### config.mk
export PLATFORM = ihp-sg13g2
export DESIGN_NAME = conv1d_mc_engine
export DESIGN_NICKNAME = d
export VERILOG_FILES = /design/src/rtl/conv1d_mc_engine.sv
export SDC_FILE = /design/constraint.sdc
export NUM_CORES = 1
export LEC_CHECK = 0
export BUFFER_PORTS_ARGS = -buffer_cell sg13g2_buf_2
export CAP_MARGIN = 0
export CORE_UTILIZATION = 37
export DETAILED_ROUTE_END_ITERATION = 16
export GPL_TIMING_DRIVEN = 1
export HOLD_SLACK_MARGIN = 0.15
export PLACE_DENSITY_LB_ADDON = 0.1
export SYNTH_ARGS = -nofsm -noshare
export SYNTH_HDL_FRONTEND = slang
export SYNTH_SLANG_ARGS = --single-unit
### constraint.sdc
create_clock -name clk -period 3.8 [get_ports clk]
set_input_delay 0.19 -clock clk [delete_from_list [all_inputs] [get_ports clk]]
set_output_delay 0.19 -clock clk [all_outputs]
set_load 0.005 [all_outputs]
### src/rtl/conv1d_mc_engine.sv
// Multi-channel strided 1-D convolution: serial signed MAC per output with bias,
// requantisation, ReLU/saturation, and a valid/ready result stream.
module conv1d_mc_engine #(
    parameter int N          = 512,
    parameter int K          = 32,
    parameter int STEP       = 8,
    parameter int CH         = 4,
    parameter int SHIFT      = 7,
    parameter int BIAS_SHIFT = 7
) (
    input  logic                                 clk,
    input  logic                                 global_rst,
    input  logic                                 ce,
    input  logic                                 start,
    output logic [$clog2(N)-1:0]                 act_addr,
    input  logic [7:0]                           act_rdata,
    output logic [$clog2(CH*K)-1:0]              wgt_addr,
    input  logic [7:0]                           wgt_rdata,
    output logic [$clog2(CH)-1:0]                bias_addr,
    input  logic [7:0]                           bias_rdata,
    output logic                                 mem_en,
    output logic [7:0]                           out_data,
    output logic [$clog2(CH)-1:0]                out_ch,
    output logic [$clog2((N-K)/STEP+1)-1:0]      out_idx,
    output logic                                 out_valid,
    input  logic                                 out_ready,
    output logic                                 busy,
    output logic                                 end_mod
);
    localparam int OUTLEN = (N - K) / STEP + 1;
    localparam int ACC_W  = 16 + $clog2(K) + 1;
    localparam int AW     = $clog2(N);
    localparam int WW     = $clog2(CH * K);
    localparam int CW     = $clog2(CH);
    localparam int OW     = $clog2(OUTLEN);
    localparam int KW     = $clog2(K);

    localparam logic [KW-1:0] K_LAST = KW'(K - 1);
    localparam logic [OW-1:0] O_LAST = OW'(OUTLEN - 1);
    localparam logic [CW-1:0] C_LAST = CW'(CH - 1);

    typedef enum logic [2:0] {S_IDLE, S_BIAS, S_MAC, S_DRAIN, S_OUT, S_DONE} state_t;

    state_t                   r_state;
    logic [CW-1:0]            r_ch;
    logic [OW-1:0]            r_o;
    logic [KW-1:0]            r_k;
    logic [AW-1:0]            r_abase;
    logic [WW-1:0]            r_wbase;
    logic signed [ACC_W-1:0]  r_acc;
    logic [AW-1:0]            r_act_addr;
    logic [WW-1:0]            r_wgt_addr;
    logic [CW-1:0]            r_bias_addr;
    logic [7:0]               r_out_data;
    logic [CW-1:0]            r_out_ch;
    logic [OW-1:0]            r_out_idx;
    logic                     r_out_valid;
    logic                     r_busy;
    logic                     r_end;

    logic signed [15:0]       w_prod;
    logic signed [ACC_W-1:0]  w_prod_x;
    logic signed [ACC_W-1:0]  w_bias_sh;
    logic signed [ACC_W-1:0]  w_acc_fin;
    logic signed [ACC_W-1:0]  w_req;
    logic [7:0]               w_sat;

    // Operands widened to 16 bits first; the full product always fits.
    assign w_prod    = $signed({{8{act_rdata[7]}}, act_rdata}) * $signed({{8{wgt_rdata[7]}}, wgt_rdata});
    assign w_prod_x  = {{(ACC_W-16){w_prod[15]}}, w_prod};
    assign w_bias_sh = {{(ACC_W-8){bias_rdata[7]}}, bias_rdata} <<< BIAS_SHIFT;
    assign w_acc_fin = r_acc + w_prod_x;
    assign w_req     = w_acc_fin >>> SHIFT;

    always_comb begin
        w_sat = '0;
        if (w_req[ACC_W-1])
            w_sat = '0;
        else if (|w_req[ACC_W-2:7])
            w_sat = 8'd127;
        else
            w_sat = w_req[7:0];
    end

    always_ff @(posedge clk or negedge global_rst) begin
        if (!global_rst) begin
            r_state     <= S_IDLE;
            r_ch        <= '0;
            r_o         <= '0;
            r_k         <= '0;
            r_abase     <= '0;
            r_wbase     <= '0;
            r_acc       <= '0;
            r_act_addr  <= '0;
            r_wgt_addr  <= '0;
            r_bias_addr <= '0;
            r_out_data  <= '0;
            r_out_ch    <= '0;
            r_out_idx   <= '0;
            r_out_valid <= 1'b0;
            r_busy      <= 1'b0;
            r_end       <= 1'b0;
        end else if (ce) begin
            case (r_state)
                S_IDLE: if (start) begin
                    r_ch        <= '0;
                    r_o         <= '0;
                    r_k         <= '0;
                    r_abase     <= '0;
                    r_wbase     <= '0;
                    r_bias_addr <= '0;
                    r_busy      <= 1'b1;
                    r_state     <= S_BIAS;
                end
                S_BIAS: begin
                    r_k        <= '0;
                    r_act_addr <= r_abase;
                    r_wgt_addr <= r_wbase;
                    r_state    <= S_MAC;
                end
                S_MAC: begin
                    // ROM data lags the address by one cycle: tap k-1's product lands at tap k.
                    r_acc <= (r_k == '0) ? w_bias_sh : w_acc_fin;
                    if (r_k == K_LAST) begin
                        r_state <= S_DRAIN;
                    end else begin
                        r_k        <= r_k + 1'b1;
                        r_act_addr <= r_act_addr + 1'b1;
                        r_wgt_addr <= r_wgt_addr + 1'b1;
                    end
                end
                S_DRAIN: begin
                    r_out_data  <= w_sat;
                    r_out_ch    <= r_ch;
                    r_out_idx   <= r_o;
                    r_out_valid <= 1'b1;
                    r_state     <= S_OUT;
                end
                S_OUT: if (out_ready) begin
                    r_out_valid <= 1'b0;
                    if (r_o == O_LAST) begin
                        r_o     <= '0;
                        r_abase <= '0;
                        if (r_ch == C_LAST) begin
                            r_busy  <= 1'b0;
                            r_end   <= 1'b1;
                            r_state <= S_DONE;
                        end else begin
                            r_ch        <= r_ch + 1'b1;
                            r_wbase     <= r_wbase + WW'(K);
                            r_bias_addr <= r_ch + 1'b1;
                            r_state     <= S_BIAS;
                        end
                    end else begin
                        r_o         <= r_o + 1'b1;
                        r_abase     <= r_abase + AW'(STEP);
                        r_bias_addr <= r_ch;
                        r_state     <= S_BIAS;
                    end
                end
                S_DONE: begin
                    r_end   <= 1'b0;
                    r_state <= S_IDLE;
                end
                default: r_state <= S_IDLE;
            endcase
        end
    end

    assign act_addr  = r_act_addr;
    assign wgt_addr  = r_wgt_addr;
    assign bias_addr = r_bias_addr;
    assign mem_en    = ce & r_busy;
    assign out_data  = r_out_data;
    assign out_ch    = r_out_ch;
    assign out_idx   = r_out_idx;
    assign out_valid = r_out_valid;
    assign busy      = r_busy;
    assign end_mod   = r_end;
endmodule

==> summary.txt, run 1 <==
Clock network
  • Post-cts resize count: 0
  • Clk Latency, worst-skew pair: 0.29 ns
  • Root Buffer: buf_8
  • CTS tree: done
  • Clk buf depth: 2
  • H-tree Lvls: 4
  • Postcts setup bufs: 0
  • TritonCTS Buffers: 17
  • Clock sink total: 82
  • Clock-pin slew on the worst setup and hold paths: 0.03 ns

Timing
  • Pins over their fanout limit: 1
  • Tmin final: 3.271 ns
  • Final Setup Violations: 0
  • Worst Max-Slew Pin Slew: 0.6487 ns
  • Final Hold Fails: 0
  • Skew final: 0.005124 ns
  • Worst slew margin relative to its limit: 74.13%
  • TNS Setup: 0 ns
  • Slew Limit Fails: 0
  • Final period utilization: 86.08%
  • Fmax: 0.3057 GHz
  • RSZ-0062 raised after global routing: false

Global routing
  • Total Routing Usage GR: 7.574%
  • First-pass GRT wire length: 57,850 um
  • Vias in the first global route: 9,264
  • Largest net degree at the start of global routing: 17
  • Initial antenna violation count: 0
  • Total gr overflow: 0

Synth
  • Largest family of logic cells by synthesized area: simple AND/OR/NAND/NOR gates
  • Post-Synthesis Net Count: 1,444
  • Simple-gate share of the synthesized area: 26.95%
  • Post-synthesis sequential area ratio: 23.36%
  • Syn Inst Count: 1,415
  • Unique cell type count in the Yosys netlist: 36
  • Mapped cell area: 17,200 um^2
  • Warnings, synthesis: 1
  • Mux cell area share after synthesis: 2.955%
  • Syn_area_per_cell: 12.15 um^2
  • Yosys reg bits: 82
  • Compound-Gate Fraction of Synth Area: 23.32%
  • Main flop type after synthesis: dfrbpq_1
  • Post-synthesis xor/xnor area fraction: 14.77%

Pwr
  • Pwr Density: 343.2 nW/um^2
  • Static leakage: 1765 nW
  • VDD IR max: 16,520 uV

Floorplan
  • Well Taps: 0
  • Die Y: 250.6 um
  • Core area: 45,520 um^2
  • Die area: 62,790 um^2
  • I/O pin count: 67
  • Die W: 250.6 um
  • Initial core utilization: 37.78%
  • Rows: 56

Setup path
  • Critical path cell sequence: a21o_1 > a22oi_1 > a22oi_1 > a21oi_1 > o21ai_1 > nand2_1 > nand4_1 > o21ai_1 > a21o_1 > a21oi_1 > nand3_1 > a21oi_2 > o21ai_1 > nand3_1 > xnor2_1 > nand4_1 > or3_1 > nor2_1 > o21ai_1
  • Largest delay contributor family on the critical path: compound AO/OA/AOI/OAI gates
  • CP max-delay cell: a22oi_1
  • CP Data Arrival Time: 3.44 ns
  • CP endpoint kind: flip-flop
  • Crit Path Category: flip-flop to flip-flop
  • Required time worst endpoint: 3.97 ns
  • Crit path largest cell delay: 0.27 ns
  • Worst path most repeated cell: o21ai_1
  • Crit-path max FO: 8
  • Critical Path Start Type: flip-flop
  • Bufs and invs on worst path: 0

Routing
  • Vias per cell: 6.274
  • Vias after detailed routing: 9,417
  • Routed len/inst: 24.09 um
  • Residual DRC count: 0
  • Final ANT Viol Nets: 0
  • Total iterations of the first detailed-routing run: 5
  • DR iter-0 viols: 475
  • Final WL: 36,160 um

Placed design
  • HPWL Detailed: 29,570 um
  • Port bufs: 65
  • RePlAce Congestion: 0.4759

Final layout
  • Fillers: 3,024
  • Synth-to-Final Area Change: 6.141%
  • Post-layout util: 40.09%
  • Ant. Diodes: 0
  • Final nets: 1,518
  • Share of cells above drive strength 1: 6.262%

Status
  • Outcome: finished with violations
  • Failing checks: max-fanout violations

Min path
  • Hold/Removal Path Class: input pin to flip-flop

Flow run
  • Max cap viols: 0
-- synthesized netlist by cell type, types with 6 or more instances --
cell,instances,share of area (%)
inv_1,52,1.6
nor2_1,93,3.9
o21ai_1,212,11
a21oi_1,119,6.3
xnor2_1,139,12
xor2_1,36,3.0
buf_1,88,3.7
a22oi_1,38,2.4
nand4_1,23,1.5
or3_1,10,0.74
nor4_1,13,0.82
buf_2,16,0.84
mux2_1,28,3.0
a221oi_1,11,0.93
or2_1,24,1.3
and2_1,42,2.2
nand2b_1,26,1.4
and3_1,10,0.74
nor3_1,30,1.6
and4_1,6,0.51
nor2b_1,19,1.0
buf_8,13,1.8
nand3_1,54,2.8
dfrbpq_1,82,23
nand2_1,177,7.5
a21o_1,32,2.4
-- worst reg2reg max path, stage by stage, from the launching register on --
cell      delay (ns)
dfrbpq_1        0.25
a21o_1          0.18
a22oi_1         0.27
a22oi_1         0.17
a21oi_1         0.15
o21ai_1         0.10
nand2_1         0.06
nand4_1         0.15
o21ai_1         0.21
a21o_1          0.18
a21oi_1         0.12
nand3_1         0.12
a21oi_2         0.09
o21ai_1         0.20
nand3_1         0.19
xnor2_1         0.14
nand4_1         0.16
or3_1           0.25
nor2_1          0.09
o21ai_1         0.06
-- kinds of logic (layout without fill, tap and decap cells) --
group,count (synthesis),in the layout
other,1,1
buffers and inverters,174,260
DFF,82,82
muxes,28,28
and+or+nand+nor,541,541
xor gates and xnor gates,175,175
AOI/OAI and AO/OA,414,414
-- registers in the layout, indices dropped and copies added, names as in the netlist, 2 cells and up --
signal,flops
r_state,3
act_addr,9
r_k,5
r_abase,6
wgt_addr,7
out_idx,6
out_data,7
r_wbase,2
bias_addr,2
r_o,6
r_ch,2
out_ch,2
r_acc,22
-- per-stage QoR --
| step | std cells | setup WS (ns) | hold WS (ns) | power (mW) | instance area, um^2 |
|---|---|---|---|---|---|
| 2_1_floorplan | 1415 | 0.8501 | 0.2624 | 4.579 | 17200 |
| 3_3_place_gp | 1468 | 0.2820 | 0.2742 | 5.356 | 17390 |
| 3_5_place_dp | 1468 | 0.2240 | 0.2788 | 5.352 | 17390 |
| 4_1_cts | 1501 | 0.4965 | 0.1544 | 6.321 | 18250 |
| 5_1_grt | 1501 | 0.01950 | 0.1690 | 6.789 | 18250 |
| 6_report | 1501 | 0.5291 | 0.1602 | 6.264 | 18250 |
-- metal layers --
metal   share of wire, %  wire [um]  GRT usage (%)
Metal2                56      20190          19.50
Metal3                42      15350          11.57
Metal4               1.7        622              0
Metal5            0.0028          1              0
-- repair_timing --
item,CTS,global route
setup endpoints to repair,0,0
hold buffers,2,0
hold endpoints to repair,6,0
-- final timing paths --
check                               from          end  slack, ns  cells past startpoint
min reg2reg                  out_data[3]  out_data[3]       0.29                      2
max                             r_acc[1]  out_data[2]       0.53                     19
min                        bias_rdata[3]    r_acc[10]       0.16                      4
max reg2reg                     r_acc[1]  out_data[2]       0.53                     19
max in group asynchronous     global_rst   r_state[0]       2.39                      6
min in group asynchronous     global_rst  wgt_addr[2]       0.50                      2
-- final cells by class --
type,instances,area [um^2],share of cell area (%)
clock buffer,17,749.3,4.106
clock inverter,14,76.20,0.4175
multi-input combinational,1158,11690,64.07
sequential,82,4017,22.01
inverter,52,283.0,1.551
tie,1,7.258,0.03977
timing repair buffer,177,1424,7.804
-- cells in the final DEF (no fill, tap or decap), types with 2 or more instances in the layout --
master / netlist / final
nand2_2: 5 / 5
dlygate4sd3_1: 0 / 2
and3_1: 10 / 10
nor4_1: 13 / 13
inv_1: 52 / 66
nand3b_1: 5 / 5
o21ai_1: 212 / 212
nand4_1: 23 / 23
nand2_1: 177 / 177
or2_1: 24 / 24
or3_1: 10 / 10
xnor2_1: 139 / 139
buf_16: 1 / 16
buf_2: 16 / 67
a21oi_1: 119 / 119
nand2b_1: 26 / 26
a21oi_2: 2 / 2
buf_1: 88 / 108
nor2_1: 93 / 93
nor2b_1: 19 / 19
a22oi_1: 38 / 38
and4_1: 6 / 6
mux2_1: 28 / 28
a221oi_1: 11 / 11
and2_1: 42 / 42
nand3_1: 54 / 54
xor2_1: 36 / 36
dfrbpq_1: 82 / 82
nor3_1: 30 / 30
a21o_1: 32 / 32
-- where the power goes --
part	internal, mW	switching, mW
clock network	0.640	0.288
registers	1.54	0.208
logic	1.49	2.09
total	3.67	2.59
(Power assumes the default switching activity.)
==> inputs of run 2 (changes only) <==
PLACE_DENSITY = 0.58   (was unset)
PLACE_DENSITY_LB_ADDON = unset   (was 0.1)
clock period = 3.3 ns   (was 3.8 ns; I/O delays follow)
==> summary.txt, run 2 (same netlist as run 1, synthesis figures left out) <==
Setup path
  • Critical path cell sequence: buf_2 > buf_8 > buf_1 > nand2_2 > xnor2_1 > xnor2_1 > xnor2_1 > buf_1 > nand2_1 > mux2_1 > nand4_1 > o21ai_1 > and2_1 > xnor2_1 > nand3_1 > a21oi_2 > o21ai_1 > buf_1 > nand3_1 > nand4_1 > a221oi_1 > xnor2_1 > or2_2 > o21ai_1
  • Crit Path Category: input pin to flip-flop
  • Worst path most repeated cell: xnor2_1
  • Largest delay contributor family on the critical path: simple AND/OR/NAND/NOR gates
  • CP max-delay cell: xnor2_1
  • CP endpoint kind: flip-flop
  • Required time worst endpoint: 3.46 ns
  • CP Data Arrival Time: 3.21 ns
  • Crit-path max FO: 8
  • Critical Path Start Type: input pin
  • Bufs and invs on worst path: 5
  • Crit path largest cell delay: 0.25 ns

Floorplan
  • Core area: 45,520 um^2
  • Die W: 250.6 um
  • Die Y: 250.6 um
  • Initial core utilization: 37.78%
  • I/O pin count: 67
  • Die area: 62,790 um^2
  • Rows: 56
  • Well Taps: 0

Placed design
  • RePlAce Congestion: 0.4763
  • Placed Cells: 1,535
  • Pre-CTS setup slack: -0.07462 ns
  • Port bufs: 65
  • Placed Area: 18,040 um^2
  • HPWL Detailed: 29,740 um

Global routing
  • Vias in the first global route: 9,532
  • Largest net degree at the start of global routing: 17
  • Total gr overflow: 0
  • Initial antenna violation count: 0
  • Total Routing Usage GR: 7.717%
  • First-pass GRT wire length: 59,300 um

Final layout
  • Commonest non-fill, non-tap cell in the layout: o21ai_1
  • Max reg flops: 22
  • Final nets: 1,618
  • Fin cells: 1,601
  • Biggest register: r_acc
  • Commonest cells after routing, fill and taps aside: o21ai_1, nand2_1, buf_1
  • Share of cells above drive strength 1: 8.932%
  • Cell area after layout: 19,270 um^2
  • Ant. Diodes: 0
  • Synth-to-Final Area Change: 12.08%
  • Post-layout util: 42.34%

Timing
  • Worst Max-Slew Pin Slew: 0.5666 ns
  • Final period utilization: 92.33%
  • Skew final: 0.008874 ns
  • Post-route setup slack: 0.2530 ns
  • Worst slew margin relative to its limit: 77.40%
  • Slew Limit Fails: 0
  • Pins over their fanout limit: 1
  • Final Setup Violations: 0
  • Final Hold Fails: 0
  • Fmax: 0.3282 GHz
  • Tmin final: 3.047 ns

Pwr
  • Pwr Density: 390.4 nW/um^2
  • Static leakage: 1721 nW
  • VDD IR max: 23,770 uV
  • Pwr Total: 7.524 mW

Routing
  • DR iter-0 viols: 569
  • Vias per cell: 6.145
  • Metal4 WL: 1274 um
  • Top Metal Used: Metal4
  • Final ANT Viol Nets: 0
  • Vias after detailed routing: 9,838
  • Residual DRC count: 0
  • Final WL: 36,490 um
  • Total iterations of the first detailed-routing run: 5
  • Routed len/inst: 22.79 um
  • Wl on Metal2: 20,170 um
  • DR WL Metal3: 15,040 um

Clock network
  • TritonCTS Buffers: 17
  • Root Buffer: buf_8
  • Clock sink total: 82
  • Clk Latency, worst-skew pair: 0.30 ns
  • H-tree Lvls: 4
  • CTS tree: done
  • Clk buf depth: 2
  • Clock-pin slew on the worst setup and hold paths: 0.03 ns

Status
  • Failing checks: max-fanout violations
  • Outcome: finished with violations

Flow run
  • Max cap viols: 0

Min path
  • Hold/Removal Path Class: input pin to flip-flop
run 2: changes by cell type in the layout (fill, tap and decap cells not counted), moves of 3 or more:
| cell | change |
|---|---|
| a21oi_2 | +5 |
| buf_8 | +8 |
| buf_2 | +22 |
| nand2_2 | +3 |
| a21oi_1 | -5 |
| nand2_1 | -3 |
| buf_1 | +65 |
| dlygate4sd3_1 | +4 |
| dfrbpq_1 | -3 |
| dfrbpq_2 | +3 |
run 2: timing repair:
item,CTS,global route
setup buffers,0,29
endpoints found under the setup margin,0,8
endpoints found under the hold margin,11,0
resized for setup,0,24
hold buffers,6,0
run 2: layer usage:
| metal | track usage [%] | up-vias |
|---|---|---|
| Metal1 | - | 5239 |
| Metal2 | 20.23 | 4402 |
| Metal3 | 11.51 | 197 |
| Metal4 | 0 | 0 |
| Metal5 | 0 | - |
run 2: cell type report:
type                            count  area [um^2]
Fill cell                        2971        26250
Multi-Input combinational cell   1158        11770
Sequential cell                    82         4023
Timing Repair Buffer              277         2364
Clock buffer                       17        749.3
Inverter                           52        283.0
Clock inverter                     14        76.20
Tie cell                            1        7.258
run 2: where the power goes:
part	total [mW]	internal, mW	switching, mW
logic	4.42	1.91	2.51
registers	2.02	1.78	0.241
clock network	1.08	0.738	0.339
total	7.52	4.43	3.09
run 2: metrics by stage:
stage               hold slack [ns]  TNS (ns)
floorplan                    0.2620         0
global placement             0.2738         0
detailed placement           0.2772   -0.3232
CTS                          0.1506         0
global route                 0.1665  -0.07264
finish                       0.1665         0
run 2: worst paths after layout:
path                          startpoint          end  slack [ns]  depth (start not counted)
hold / removal             bias_rdata[0]     r_acc[7]        0.17                          4
hold reg to reg                 r_acc[7]     r_acc[7]        0.28                          2
min in group asynchronous     global_rst  wgt_addr[3]        0.48                          2
setup / recovery            wgt_rdata[1]  out_data[1]        0.25                         24
max in group asynchronous     global_rst    out_ch[1]        1.89                          6
setup reg to reg                r_acc[6]  out_data[1]        0.26                         20
run 2: worst min-delay path, cell delays in order:
cell	delay (ns)
buf_2	0.06
nand2b_1	0.08
o21ai_1	0.06
o21ai_1	0.05
==> inputs of run 3 (changes only) <==
PLACE_DENSITY = unset   (was 0.58)
==> summary.txt, run 3 (same netlist as run 1, synthesis figures left out) <==
Routing
  • Routed len/inst: 22.89 um
  • Total iterations of the first detailed-routing run: 5
  • Final WL: 36,470 um
  • Vias per cell: 6.330
  • Metal4 WL: 1608 um
  • Final ANT Viol Nets: 0
  • Wl on Metal2: 20,170 um
  • DR WL Metal3: 14,690 um
  • DR iter-0 viols: 681
  • Vias after detailed routing: 10,080
  • Residual DRC count: 0

Placed design
  • Port bufs: 65
  • RePlAce Congestion: 0.4833
  • HPWL Detailed: 29,220 um
  • Placed Area: 17,850 um^2

Setup path
  • R2r endpoint: out_data[5]
  • Crit path largest cell delay: 0.25 ns
  • CP endpoint kind: flip-flop
  • Crit-path max FO: 6
  • R2R setup slack: 0.17 ns
  • CP Data Arrival Time: 3.30 ns
  • CP max-delay cell: a22oi_1
  • Crit Path Category: input pin to flip-flop
  • Required time worst endpoint: 3.48 ns
  • Critical Path Start Type: input pin
  • R2R Path Start: r_acc[8]
  • Worst path most repeated cell: buf_1
  • R2R depth: 24

Final layout
  • Synth-to-Final Area Change: 11.24%
  • Commonest non-fill, non-tap cell in the layout: o21ai_1
  • Biggest register: r_acc
  • Max reg flops: 22
  • Final nets: 1,610
  • Cell area after layout: 19,130 um^2
  • Ant. Diodes: 0
  • Commonest cells after routing, fill and taps aside: o21ai_1, nand2_1, buf_1
  • Share of cells above drive strength 1: 8.286%

Timing
  • TNS Setup: 0 ns
  • Final Hold Fails: 0
  • Worst slew margin relative to its limit: 75.76%
  • Fmax: 0.3198 GHz
  • Worst Max-Slew Pin Slew: 0.6077 ns
  • Final Setup Violations: 0
  • Tmin final: 3.127 ns
  • Final period utilization: 94.77%
  • Skew final: 0.004313 ns
  • Pins over their fanout limit: 1
  • RSZ-0062 raised after global routing: true
  • Slew Limit Fails: 0

Clock network
  • H-tree Lvls: 4
  • Clock-pin slew on the worst setup and hold paths: 0.03 ns
  • Root Buffer: buf_8
  • Clock sink total: 82
  • Clk Latency, worst-skew pair: 0.30 ns
  • TritonCTS Buffers: 17
  • Clk buf depth: 2
  • CTS tree: done

Min path
  • Hold/Removal Path Class: input pin to flip-flop
  • Hold Startpoint: bias_rdata[5]
  • Hold Path End: r_acc[12]
  • Worst Hold Depth: 5

Pwr
  • Pwr Total: 7.656 mW
  • Pwr Density: 400.3 nW/um^2
  • Static leakage: 1728 nW
  • VDD IR max: 14,530 uV

Floorplan
  • Die W: 250.6 um
  • Die Y: 250.6 um
  • Rows: 56
  • Initial core utilization: 37.78%
  • I/O pin count: 67
  • Core area: 45,520 um^2
  • Well Taps: 0
  • Die area: 62,790 um^2

Global routing
  • First-pass GRT wire length: 57,890 um
  • Largest net degree at the start of global routing: 17
  • Total gr overflow: 0
  • Total Routing Usage GR: 7.539%
  • Initial antenna violation count: 0
  • Vias in the first global route: 9,466

Status
  • Outcome: finished with violations
  • Failing checks: max-fanout violations

Flow run
  • Max cap viols: 0
-- run 3: cell count changes in the layout (fill, tap and decap cells not counted), sizes merged --
cell / delta
buf: -6
dlygate4sd3: -2
-- run 3: how the worst max path moves through the flow --
stage,start,slack [ns],to,cells after the start
floorplan,act_rdata[1],0.38,out_data[3],21
global placement,wgt_rdata[0],0.06,out_data[2],21
detailed placement,wgt_rdata[5],-0.09,out_data[2],22
CTS,r_acc[5],0.15,out_data[2],20
global route,wgt_rdata[7],-0.05,out_data[2],21
finish,wgt_rdata[0],0.17,out_data[5],27
-- run 3: per-stage QoR --
step	setup WS, ns	instances	utilization [%]	hold slack [ns]
after floorplan	0.3751	1415	-	0.2620
after detailed placement	-0.09313	1520	39.21	0.2761
after global routing	-0.04533	1593	42.02	0.1598
after global placement	0.05688	1520	39.21	0.2758
final	0.1726	1593	42.02	0.1638
after CTS	0.1518	1555	41.17	0.1519
-- run 3: timing repair --
| item | in CTS | in global routing |
|---|---|---|
| hold endpoints to repair | 6 | 0 |
| setup buffers | 0 | 38 |
| hold buffers | 4 | 0 |
| gates resized for setup | 0 | 21 |
| endpoints found under the setup margin | 0 | 8 |
-- run 3: routing by layer --
metal / vias to the layer above / part of all wire [%] / global-route usage [%]
Metal3: 296 / 40 / 10.86
Metal4: 0 / 4.4 / 0.2770
Metal1: 5228 / - / -
Metal5: - / 0 / 0
Metal2: 4560 / 55 / 19.96
-- run 3: layout make-up --
type                            count  area [um^2]
Clock inverter                     14        76.20
Inverter                           52        283.0
Multi-Input combinational cell   1158        11780
Timing Repair Buffer              269         2214
Sequential cell                    82         4023
Tie cell                            1        7.258
Clock buffer                       17        749.3
Fill cell                        2965        26390
-- run 3: critical path: cells and delay by family --
kind                   cells  cell delay, ns
AO/OA/AOI/OAI              7            0.93
multiplexers               1            0.12
XOR/XNOR                   3            0.50
buffers and inverters     10            0.84
AND/OR/NAND/NOR            6            0.76
-- run 3: report_power, final --
| group | internal (mW) | switching [mW] |
|---|---|---|
| registers | 1.78 | 0.240 |
| logic | 1.96 | 2.60 |
| clock network | 0.737 | 0.330 |
